==> src/rtl/cpu_types_pkg.sv <==
// Shared types for the fetch-side branch prediction path: the in-flight
// prediction record, the controller state encoding and the PC reset value.
package cpu_types_pkg;

  typedef logic [31:0] word_t;

  localparam word_t PC_RESET = 32'h0000_0000;
  localparam word_t PC_STEP  = 32'h0000_0004;

  typedef struct packed {
    logic [2:0] index;
    logic       predict;
    word_t      target;
    word_t      pc4;
  } bp_rec_t;

  typedef enum logic [0:0] {
    ST_RUN   = 1'b0,
    ST_FLUSH = 1'b1
  } bp_state_e;

endpackage

==> src/rtl/branch_predict_ctrl_fifo.sv <==
// In-flight prediction FIFO: one record per fetched instruction, popped when
// the instruction resolves in EX. clear wins over push and pop.
module bp_fifo
  import cpu_types_pkg::*;
#(
  parameter int DEPTH = 4
) (
  input  logic                     clk,
  input  logic                     rst,
  input  logic                     push,
  input  logic                     pop,
  input  logic                     clear,
  input  bp_rec_t                  wdata,
  output bp_rec_t                  rdata,
  output logic                     full,
  output logic                     empty,
  output logic [$clog2(DEPTH):0]   count
);

  localparam int AW = $clog2(DEPTH);

  bp_rec_t       mem_r [DEPTH];
  logic [AW:0]   wr_ptr_r;
  logic [AW:0]   rd_ptr_r;
  logic          do_push_s;
  logic          do_pop_s;

  // Pointers carry one extra wrap bit so full and empty are distinguishable.
  assign empty     = (wr_ptr_r == rd_ptr_r);
  assign full      = (wr_ptr_r[AW] != rd_ptr_r[AW]) &&
                     (wr_ptr_r[AW-1:0] == rd_ptr_r[AW-1:0]);
  assign count     = wr_ptr_r - rd_ptr_r;
  assign do_pop_s  = pop & ~empty;
  assign do_push_s = push & (~full | do_pop_s);
  assign rdata     = mem_r[rd_ptr_r[AW-1:0]];

  // Read/write pointer update.
  always_ff @(posedge clk) begin
    if (rst || clear) begin
      wr_ptr_r <= '0;
      rd_ptr_r <= '0;
    end else begin
      if (do_push_s) wr_ptr_r <= wr_ptr_r + (AW+1)'(1);
      if (do_pop_s)  rd_ptr_r <= rd_ptr_r + (AW+1)'(1);
    end
  end

  // Record storage.
  always_ff @(posedge clk) begin
    if (do_push_s && !rst && !clear) begin
      mem_r[wr_ptr_r[AW-1:0]] <= wdata;
    end
  end

endmodule

==> src/rtl/branch_predict_ctrl.sv <==
// Fetch-side branch prediction controller: steers the PC from the predictor,
// tracks in-flight predictions and redirects/flushes on a mispredict in EX.
module branch_predict_ctrl
  import cpu_types_pkg::*;
#(
  parameter int DEPTH = 4,
  parameter int CNTW  = 16
) (
  input  logic            CLK,
  input  logic            RST,
  input  logic            ihit,
  input  logic            halt,
  output word_t           pc_o,
  output logic            fetch_stall,
  output logic            flush,
  input  logic            ex_valid,
  input  logic            ex_branch,
  input  logic            ex_taken,
  input  word_t           ex_target,
  output logic [2:0]      index_I,
  output logic            PC_en,
  input  logic            predict,
  input  word_t           br_target_O,
  input  logic [2:0]      index_O,
  output logic            br,
  output logic [2:0]      index_update,
  output logic            br_taken,
  output word_t           br_target_I,
  output logic [CNTW-1:0] bcount,
  output logic [CNTW-1:0] mcount
);

  bp_state_e              state_r, state_n;
  bp_rec_t                head_s, push_rec_s;
  logic                   full_s, empty_s;
  logic [$clog2(DEPTH):0] fifo_count_s;
  logic                   run_s, pop_s, mispredict_s, adv_s, br_s, flush_s;
  word_t                  pc4_s, actual_s, pred_s;
  logic                   unused_s;

  assign unused_s = ^{index_O, fifo_count_s};

  assign run_s   = (state_r == ST_RUN);
  assign pc4_s   = pc_o + PC_STEP;
  assign index_I = pc_o[4:2];

  assign pop_s        = run_s & ex_valid & ~empty_s;
  assign actual_s     = (ex_branch & ex_taken) ? ex_target : head_s.pc4;
  assign pred_s       = head_s.predict ? head_s.target : head_s.pc4;
  assign mispredict_s = pop_s & (actual_s != pred_s);
  assign adv_s        = run_s & ihit & ~halt & ~mispredict_s & (~full_s | pop_s);
  assign br_s         = pop_s & ex_branch & ~RST;

  assign PC_en       = adv_s & ~RST;
  assign fetch_stall = full_s & ~pop_s;
  assign flush       = flush_s & ~RST;
  assign push_rec_s  = '{index: index_I, predict: predict, target: br_target_O, pc4: pc4_s};

  bp_fifo #(.DEPTH(DEPTH)) u_fifo (
    .clk   (CLK),
    .rst   (RST),
    .push  (adv_s),
    .pop   (pop_s),
    .clear (mispredict_s),
    .wdata (push_rec_s),
    .rdata (head_s),
    .full  (full_s),
    .empty (empty_s),
    .count (fifo_count_s)
  );

  // Predictor update port: live only in the cycle a branch resolves.
  always_comb begin
    index_update = 3'd0;
    br_taken     = 1'b0;
    br_target_I  = 32'h0000_0000;
    br           = br_s;
    if (br_s) begin
      index_update = head_s.index;
      br_taken     = ex_taken;
      br_target_I  = ex_target;
    end else begin
      br           = 1'b0;
    end
  end

  // Controller state register.
  always_ff @(posedge CLK) begin
    if (RST) state_r <= ST_RUN;
    else     state_r <= state_n;
  end

  // Next state; FLUSH is a single squash cycle.
  always_comb begin
    state_n = state_r;
    flush_s = 1'b0;
    case (state_r)
      ST_RUN: begin
        if (mispredict_s) state_n = ST_FLUSH;
        else              state_n = ST_RUN;
      end
      ST_FLUSH: begin
        flush_s = 1'b1;
        state_n = ST_RUN;
      end
      default: state_n = ST_RUN;
    endcase
  end

  // Fetch PC: a redirect from EX outranks the predicted path.
  always_ff @(posedge CLK) begin
    if (RST) begin
      pc_o <= PC_RESET;
    end else if (mispredict_s) begin
      pc_o <= actual_s;
    end else if (adv_s) begin
      pc_o <= predict ? br_target_O : pc4_s;
    end else begin
      pc_o <= pc_o;
    end
  end

  // Saturating statistics counters.
  always_ff @(posedge CLK) begin
    if (RST) begin
      bcount <= '0;
      mcount <= '0;
    end else begin
      if (br_s && (bcount != {CNTW{1'b1}}))         bcount <= bcount + CNTW'(1);
      if (mispredict_s && (mcount != {CNTW{1'b1}})) mcount <= mcount + CNTW'(1);
    end
  end

endmodule

==> config.mk <==
export PLATFORM = ihp-sg13g2
export DESIGN_NAME = branch_predict_ctrl
export DESIGN_NICKNAME = d
export VERILOG_FILES = /design/src/rtl/cpu_types_pkg.sv /design/src/rtl/branch_predict_ctrl_fifo.sv /design/src/rtl/branch_predict_ctrl.sv
export SDC_FILE = /design/constraint.sdc
export NUM_CORES = 1
export LEC_CHECK = 0
export ABC_AREA = 1
export BUFFER_PORTS_ARGS = -buffer_cell sg13g2_buf_2
export CELL_PAD_IN_SITES_DETAIL_PLACEMENT = 1
export CELL_PAD_IN_SITES_GLOBAL_PLACEMENT = 1
export CORE_MARGIN = 20
export CORE_UTILIZATION = 50
export CTS_CLUSTER_DIAMETER = 120
export DETAILED_ROUTE_END_ITERATION = 16
export PLACE_DENSITY = 0.95
export SYNTH_ARGS = -nofsm -noshare
export SYNTH_HDL_FRONTEND = slang
export SYNTH_SLANG_ARGS = --single-unit
export TNS_END_PERCENT = 10
==> constraint.sdc <==
create_clock -name CLK -period 3.7 [get_ports CLK]
set_input_delay 0.185 -clock CLK [delete_from_list [all_inputs] [get_ports CLK]]
set_output_delay 0.185 -clock CLK [all_outputs]
set_load 0.03 [all_outputs]
==> results of run 1 <==
critical path, cell delays in order, from the launching register on:
cell and delay [ns]:
dfrbpq_2 0.26, inv_4 0.11, buf_1 0.24, buf_1 0.28
a21oi_1 0.09, o21ai_1 0.08, a21oi_1 0.18, a21oi_1 0.16
nor2_1 0.08, nor3_1 0.24, nand4_1 0.17, nor2_1 0.19
nand2_1 0.14, nand2_1 0.08, nand3_1 0.16, buf_1 0.12
nor2_1 0.21, buf_8 0.18, buf_4 0.14, buf_1 0.16
mux2_1 0.19
flip-flops by register name, summed over array words and instances (netlist names), named ones only:
register	flops
bcount	16
mcount	16
pc_o	32
state_r	1
u_fifo.mem_r	272
u_fifo.rd_ptr_r	3
u_fifo.wr_ptr_r	3
layout make-up:
class | instances | share of cell area, %
Clock buffer | 58 | 6.09
Clock inverter | 1 | 0.0136
Inverter | 215 | 2.97
Multi-Input combinational cell | 1453 | 32.9
Sequential cell | 345 | 42.3
Tie cell | 345 | 6.26
Timing Repair Buffer | 421 | 9.47
worst paths after layout:
kind                                           from             endpoint
worst max-delay path                      flip-flop  u_fifo.mem_r[3][26]
worst max register to register            flip-flop  u_fifo.mem_r[3][26]
worst min register to register  u_fifo.mem_r[2][63]  u_fifo.mem_r[2][63]
worst min-delay path                br_target_O[30]  u_fifo.mem_r[1][62]
power by group through the flow:
| stage | sequential, W | combinational [W] | clock [W] |
|---|---|---|---|
| floorplan | 0.00622 | 0.00140 | 0 |
| global route | 0.00633 | 0.00241 | 0.00339 |
| finish | 0.00629 | 0.00223 | 0.00328 |
| global placement | 0.00626 | 0.00192 | 0 |
| CTS | 0.00628 | 0.00216 | 0.00327 |
| detailed placement | 0.00629 | 0.00205 | 0 |
cells by family (layout without fill, tap and decap cells):
| family | count (synthesis) | after routing | share of synthesized area, % |
|---|---|---|---|
| simple gates | 699 | 699 | 16.5 |
| compound gates | 667 | 667 | 18.6 |
| buf+inv | 393 | 695 | 9.87 |
| flops | 345 | 345 | 50.7 |
| mux | 45 | 45 | 2.45 |
| xor+xnor | 42 | 42 | 1.83 |
| other cells | 1 | 345 | 0.0218 |
per-layer routing:
metal	vias up	wire length (µm)	global-route usage, %
Metal2	9142	53900	39.6
Metal4	10	10500	2.26
Metal5	-	76	0
Metal3	1214	36900	18.7
Metal1	8412	-	-
cells in the final DEF, fill, tap and decap left out, types with 3 or more instances in the layout:
cell type    n
buf_1      190
a21oi_1    305
nor3_2       8
nand2_1    284
nand4_1     11
inv_1      211
a22oi_1     49
a21o_1      17
nand2_2      4
mux2_1      45
dfrbpq_1   343
nand2b_1    17
buf_2      205
xor2_1      12
nor3_1      36
nor4_1       5
o21ai_1    293
buf_8       24
tiehi      345
nor2b_1     64
buf_4        8
nand3_1     19
xnor2_1     30
buf_16      50
nor2_1     240
inv_2        3
and2_1       5
repair_timing:
action                     CTS  global route
hold endpoints to repair     2             0
setup buffers                0             3
resized for setup            1             7
hold buffers                 2             0
setup endpoints to repair    3           163
metrics by stage:
stage | cell area, µm² | hold slack, ns | setup TNS, ns
global route | 40000 | 0.00432 | -0.332
finish | 40000 | 0.0478 | 0
detailed placement | 37500 | 0.280 | 0
floorplan | 35800 | 0.265 | 0
CTS | 39900 | 0.0117 | 0
global placement | 37400 | 0.275 | 0
==> flow_summary.toml, run 1 <==
[global_route]
grt_usage_pct = 14.5
grt_pass1_wl_um = 149000
grt_overflow = 0
grt_max_degree = 9
antenna_found_initial = 0
grt_pass1_vias = 18400

[yosys]
yosys-top-cells-area = "dfrbpq_1 51%, a21oi_1 8.3%, o21ai_1 8.0%"
synth_area_um2 = 33300
synth_top_area_share_pct = 50.7
synth_cell_types = 31
yosysWarnings = 1
ys_top_cells_by_count = "345 x dfrbpq_1, 306 x a21oi_1, 293 x o21ai_1, 286 x nand2_1, 240 x nor2_1"
synth_area_leader_cell = "dfrbpq_1"
synthFlopType = "dfrbpq_1"
ys_ff_latch = 345
synth.avg_cell_area_um2 = 15.2
synthCells = 2192
synth.most_common_cell = "dfrbpq_1"
yosysSeqAreaShare_pct = 50.7

[layout]
antenna_cells = 0
areaGrowthSynthToFinish_pct = 19.9
post-route-util_pct = 61.2
nets = 2909
fill_cells = 4501
drive_above_1_share_pct = 10.9
multi_input_area_um2 = 13100
final-seq-area_um2 = 16900
stdcell_count = 2838

[worst_setup_path]
r2r_cells = 20
cp-start-kind = "flip-flop"
cp_data_required_time_ns = 3.91
rrSetupSlack_ns = 0.10
path_max_fanout = 8
arrival_ns = 3.81
worstSetupPathType = "reg2reg"
end_kind = "flip-flop"

[power_and_ir_drop]
seq_power_share_pct = 53.3
ir_drop_v = 0.00739
p_sw_w = 0.00298
p_int_w = 0.00883
swShare_pct = 25.2
p_per_area_nw_per_um2 = 295
p_leak_nw = 1460
clkPwrFrac_pct = 27.8
pwr-share-comb_pct = 18.9
power_w = 0.0118

[placed_design]
gp_congestion = 0.518
dp_hpwl_um = 70500
dp.cells = 2774
port_buffers = 178
post-place-ws_ns = 0.122

[timing]
post-route-period-util_pct = 97.2
hold_viol = 0
max_slew.worst_pin.slew_ns = 0.389
worst_slack_ns = 0.104
finalCriticalPeriod_ns = 3.60
clock.fmax_ghz = 0.278
drv_fanout = 0
finClkSkew_ns = 0.0165
setup_viol = 0
slew_viol_final = 0
slew_headroom_pct = 84.5

[routing]
via_count = 18800
wirelength_um = 101000
viasPerCell = 6.62
post-route-drc-count = 0
ant_nets = 0
drt_iter0_drc = 1696
routedWlPerCell_um = 35.8
dr.pass1.iters = 5

[clock_tree]
clk_pin_slew_ns = 0.03
numClockSinks = 345
numCtsBuffers = 53
clock_path_buffers = 3
cts_root_buf = "buf_8"
cts_tree = "built"
clock_latency_ns = 0.34
htreeDepth = 3

[floorplanning]
die_area_um2 = 88900
die_y_um = 298
ios = 182
initial_core_util_pct = 51.1
nWellTaps = 0
core_um2 = 65300
rows = 67
die_w_um = 298

[job]
max-cap-violations = 0

[status]
status = "finished, final reports clean"

[worst_hold_path]
min_path_cells = 3
hold_path.class = "in2reg"
(Power assumes the default switching activity.)
==> run 2, diff against run 1 <==
PLACE_DENSITY = 0.94   (was 0.95)
==> flow_summary.toml, run 2 (synthesis gave the netlist of run 1 again) <==
[global_route]
grt_overflow = 0
grt_usage_pct = 14.0
grt_max_degree = 9
antenna_found_initial = 0
grt_pass1_wl_um = 144000
grt_pass1_vias = 18200

[worst_setup_path]
worstSetupPathType = "reg2reg"
critical_path_buf_inv_count = 7
end_kind = "flip-flop"
worstPathCellList = "buf_8, buf_1, buf_1, buf_1, nor2_1, o21ai_1, nand2_1, o21ai_1, nand2b_1, nand4_1, nor2_1, nand2_1, nor2_1, nand2_1, nand2_1, nand3_1, nor2_2, nand2_1, buf_2, buf_1, buf_1, o21ai_1"
r2r_end = "u_fifo.mem_r[2][64]"
r2r_cells = 22
rrSetupSlack_ns = 0.19
cp-start-kind = "flip-flop"
cpLargestDelayFamily = "simple AND/OR/NAND/NOR gates"
max_stage_delay_ns = 0.27
arrival_ns = 3.71
path_max_fanout = 8
cp_data_required_time_ns = 3.90
slowest_stage = "dfrbpq_2"

[clock_tree]
clock_path_buffers = 3
cts_root_buf = "buf_8"
htreeDepth = 3
clock_latency_ns = 0.34
numCtsBuffers = 53
postCtsSetupBuffers = 0
clk_pin_slew_ns = 0.03
numClockSinks = 345
cts_tree = "built"

[worst_hold_path]
hold_path.class = "in2reg"
min_path_cells = 3
worstHoldEndpoint = "u_fifo.mem_r[3][57]"
hp-start = "br_target_O[25]"

[timing]
hold_slack_ns = 0.0363
max_slew.worst_pin.slew_ns = 0.531
clock.fmax_ghz = 0.285
post-route-period-util_pct = 94.9
setup_viol = 0
finClkSkew_ns = 0.0194
finalCriticalPeriod_ns = 3.51
slew_headroom_pct = 78.8
drv_fanout = 0
hold_viol = 0
slew_viol_final = 0

[layout]
layout_commonest_cell = "tiehi"
nets = 2900
antenna_cells = 0
post-route-util_pct = 60.8
drive_above_1_share_pct = 10.3
areaGrowthSynthToFinish_pct = 19.1
final_cell_mix = "345 x tiehi, 343 x dfrbpq_1, 306 x a21oi_1"
largest_reg_flops = 272

[placed_design]
port_buffers = 178
gp_congestion = 0.532
dp_hpwl_um = 70100

[power_and_ir_drop]
ir_drop_v = 0.00622
p_per_area_nw_per_um2 = 295
p_leak_nw = 1470

[routing]
via_count = 18400
routedWlPerCell_um = 34.6
dr.pass1.iters = 5
viasPerCell = 6.50
post-route-drc-count = 0
wirelength_um = 97900
ant_nets = 0
drt_iter0_drc = 1572

[floorplanning]
die_area_um2 = 88900
initial_core_util_pct = 51.1
die_y_um = 298
die_w_um = 298
core_um2 = 65300
rows = 67
nWellTaps = 0
ios = 182

[job]
max-cap-violations = 0

[status]
status = "finished, final reports clean"
-- run 2: changes by cell type in the layout (fill, tap and decap cells not counted), sizes merged --
cell / previous run / this run
buf: 477 / 468
-- run 2: cell type report --
cell class / instances / area [µm²]
Tie cell: 345 / 2500
Sequential cell: 345 / 16900
Fill cell: 4503 / 25600
Clock buffer: 58 / 2430
Inverter: 215 / 1180
Timing Repair Buffer: 412 / 3510
Multi-Input combinational cell: 1453 / 13200
Clock inverter: 1 / 5.44
-- run 2: worst max path at each step --
stage,start,to,depth (start not counted)
floorplan,flip-flop,u_fifo.mem_r[1][22],21
global placement,flip-flop,u_fifo.mem_r[2][8],22
detailed placement,flip-flop,u_fifo.mem_r[1][7],21
CTS,flip-flop,u_fifo.mem_r[1][7],22
global route,flip-flop,u_fifo.mem_r[2][64],22
finish,flip-flop,u_fifo.mem_r[2][64],22
-- run 2: power breakdown --
| group | total, W | internal [W] | switching, W |
|---|---|---|---|
| Combinational | 0.00218 | 0.000728 | 0.00145 |
| Clock | 0.00326 | 0.00209 | 0.00117 |
| Sequential | 0.00628 | 0.00600 | 0.000287 |
-- run 2: repair_timing --
action | 4_1_cts | 5_1_grt
setup endpoints to repair | 0 | 98
resized for setup | 0 | 6
hold endpoints to repair | 1 | 1
hold buffers | 1 | 1
-- run 2: worst reg2reg max path: cells and delay by family, from the launching register on --
| kind | cells | stage delay (ns) |
|---|---|---|
| DFF | 1 | 0.27 |
| and+or+nand+nor | 12 | 1.41 |
| AOI/OAI and AO/OA | 3 | 0.46 |
| buffers and inverters | 7 | 1.26 |
-- run 2: routing by layer --
metal	track usage (%)	wire [µm]	share of wire, %
Metal5	0	179	0.18
Metal4	2.50	9840	10
Metal3	18.3	35800	37
Metal2	37.7	52100	53
-- run 2: metrics by stage --
stage / power [W] / setup TNS, ns / std cells / setup WS, ns / area, µm²
floorplan: 0.00762 / 0 / 2536 / 1.57 / 35800
finish: 0.0117 / 0 / 2829 / 0.187 / 39700
CTS: 0.0116 / 0 / 2828 / 0.0802 / 39700
detailed placement: 0.00831 / 0 / 2768 / 0.225 / 37200
global route: 0.0121 / -0.00244 / 2829 / -0.00244 / 39700
global placement: 0.00815 / 0 / 2768 / 0.466 / 37200
==> run 3, diff against run 2 <==
ABC_AREA = unset   (was 1)
BUFFER_PORTS_ARGS = unset   (was -buffer_cell sg13g2_buf_2)
DONT_BUFFER_PORTS = 1   (was unset)
PLACE_DENSITY = 0.86   (was 0.94)
clock period = 4.1 ns   (was 3.7 ns; I/O delays follow)
==> flow_summary.toml, run 3 <==
[worst_setup_path]
max_stage_delay_ns = 0.41
end_kind = "flip-flop"
worstSetupPathType = "reg2reg"
arrival_ns = 3.83
worstPathCellList = "buf_2, buf_1, buf_1, mux4_1, xor2_1, nor4_1, nand4_1, a221oi_1, nand3_1, a21oi_2, buf_8, buf_1, mux2_1"
cp_data_required_time_ns = 4.30
slowest_stage = "a21oi_2"
path_max_fanout = 8
critPathMostFrequentCell = "buf_1"
cp-start-kind = "flip-flop"

[timing]
max_slew.worst_pin.slew_ns = 0.584
grt_setup_unrepaired = "false"
slew_headroom_pct = 76.7
clock.fmax_ghz = 0.275
hold_viol = 31
finalCriticalPeriod_ns = 3.63
slew_viol_final = 0
worst_slack_ns = 0.470
hold_slack_ns = -0.0389
post-route-period-util_pct = 88.5
drv_fanout = 0
finClkSkew_ns = 0.0120
finalSetupTns_ns = 0
setup_viol = 0

[floorplanning]
die_y_um = 303
initial_core_util_pct = 51.2
nWellTaps = 0
rows = 68
die_area_um2 = 91800
die_w_um = 303
core_um2 = 67500
ios = 182

[clock_tree]
htreeDepth = 3
ctsResizeCount = 0
clk_pin_slew_ns = 0.03
numClockSinks = 345
clock_path_buffers = 3
numCtsBuffers = 53
clock_latency_ns = 0.33
cts_tree = "built"
cts_root_buf = "buf_8"

[layout]
drive_above_1_share_pct = 4.40
antenna_cells = 0
largest_reg_flops = 272
layout_commonest_cell = "mux2_1"
nets = 2050
final_cell_mix = "349 x mux2_1, 345 x dfrbpq_1, 345 x tiehi"
areaGrowthSynthToFinish_pct = 12.1

[routing]
ant_nets = 0
routedWlPerCell_um = 39.0
metal3_wirelength_um = 32800
wl_metal2_um = 41900
via_count = 13000
viasPerCell = 6.56
wl_metal4_um = 2510
dr.pass1.iters = 5
drt_iter0_drc = 676
wirelength_um = 77200
highest_layer = "Metal5"
post-route-drc-count = 0

[global_route]
grt_overflow = 0
grt_usage_pct = 10.8
antenna_found_initial = 0
grt_max_degree = 115
grt_pass1_wl_um = 113000
grt_pass1_vias = 13700

[yosys]
synthCells = 1615
synth_compound_area_share_pct = 4.60
synth-xor-area-share_pct = 4.32
synth.most_common_cell = "mux2_1"
synth_area_leader_cell = "dfrbpq_1"
ys_top_cells_by_count = "349 x mux2_1, 345 x dfrbpq_1, 124 x buf_1, 95 x nand2_1, 68 x mux4_1"
synth_area_um2 = 34600
synth.area.mux_share_pct = 25.8
ys_ff_latch = 345
yosysSeqAreaShare_pct = 48.9
synthSimpleGateAreaFrac_pct = 9.19
synth_cell_types = 34
yosysWarnings = 1
synthFlopType = "dfrbpq_1"
synth.avg_cell_area_um2 = 21.4
synth_comb_area_leader = "multiplexers"
synth_top_area_share_pct = 48.9
yosys-top-cells-area = "dfrbpq_1 49%, mux2_1 18%, mux4_1 7.5%"

[worst_hold_path]
hold_path.class = "in2reg"

[power_and_ir_drop]
p_per_area_nw_per_um2 = 280
p_leak_nw = 1850
ir_drop_v = 0.00491
power_w = 0.0109

[status]
violations = "hold timing"
status = "finished with violations"

[job]
max-cap-violations = 0

[placed_design]
gp_congestion = 0.538
port_buffers = 0
post-place-ws_ns = 0.458
dp_hpwl_um = 58500
run 3: cell count changes after synthesis, moves of 49 or more:
cell	previous run	this run
a21oi_1	306	56
and2_1	5	54
buf_1	53	124
inv_1	211	39
mux2_1	45	349
mux4_1	0	68
nand2_1	286	95
nor2_1	240	51
nor2b_1	65	15
o21ai_1	293	54
run 3: cells by family after synthesis:
family / count (synthesis)
other: 1
flip-flops: 345
XOR/XNOR: 103
multiplexers: 417
AND/OR/NAND/NOR: 357
buffers and inverters: 236
AO/OA/AOI/OAI: 156
run 3: per-stage QoR:
stage / utilization [%] / area, µm² / instances
after floorplan: - / 37100 / 1959
after global placement: 53.0 / 35800 / 1887
after detailed placement: 53.0 / 35800 / 1887
after CTS: 57.4 / 38800 / 1978
after global routing: 57.5 / 38800 / 1979
final: 57.5 / 38800 / 1979
run 3: layer usage:
metal,GRT usage [%],up-vias
Metal1,-,6384
Metal2,27.3,6276
Metal3,16.6,311
Metal4,0.282,3
Metal5,0,-
run 3: path summary, 6_finish.rpt:
path	endpoint	slack [ns]	start	depth (start not counted)
worst max-delay path	u_fifo.mem_r[2][37]	0.47	flip-flop	13
worst min-delay path	pc_o[4]	-0.04	RST	1
worst max register to register	u_fifo.mem_r[2][37]	0.47	flip-flop	13
worst min register to register	u_fifo.mem_r[3][37]	0.32	u_fifo.mem_r[3][37]	1
run 3: repair_timing:
action,in CTS,in global routing
setup endpoints to repair,0,0
setup buffers,0,0
hold buffers,32,1
hold endpoints to repair,127,1
run 3: final cells by class:
cell class                      instances  area, µm²
Clock buffer                           58       2430
Clock inverter                          1       5.44
Timing Repair Buffer                  158       1530
Inverter                               39        212
Sequential cell                       345      16900
Tie cell                              345       2500
Multi-Input combinational cell       1033      15200
Fill cell                            3985      28700
run 3: worst max-delay path: cells and delay by family (launching register included):
| family | cells | cell delay (ns) |
|---|---|---|
| compound gates | 2 | 0.65 |
| xor+xnor | 1 | 0.12 |
| buf+inv | 5 | 1.10 |
| flops | 1 | 0.32 |
| mux | 2 | 0.43 |
| simple gates | 3 | 0.85 |
run 3: power breakdown:
group          total (W)  switching [W]  internal (W)
combinational    0.00226        0.00106       0.00120
clock            0.00290        0.00101       0.00189
sequential       0.00570       0.000301       0.00539
total             0.0109        0.00237       0.00848
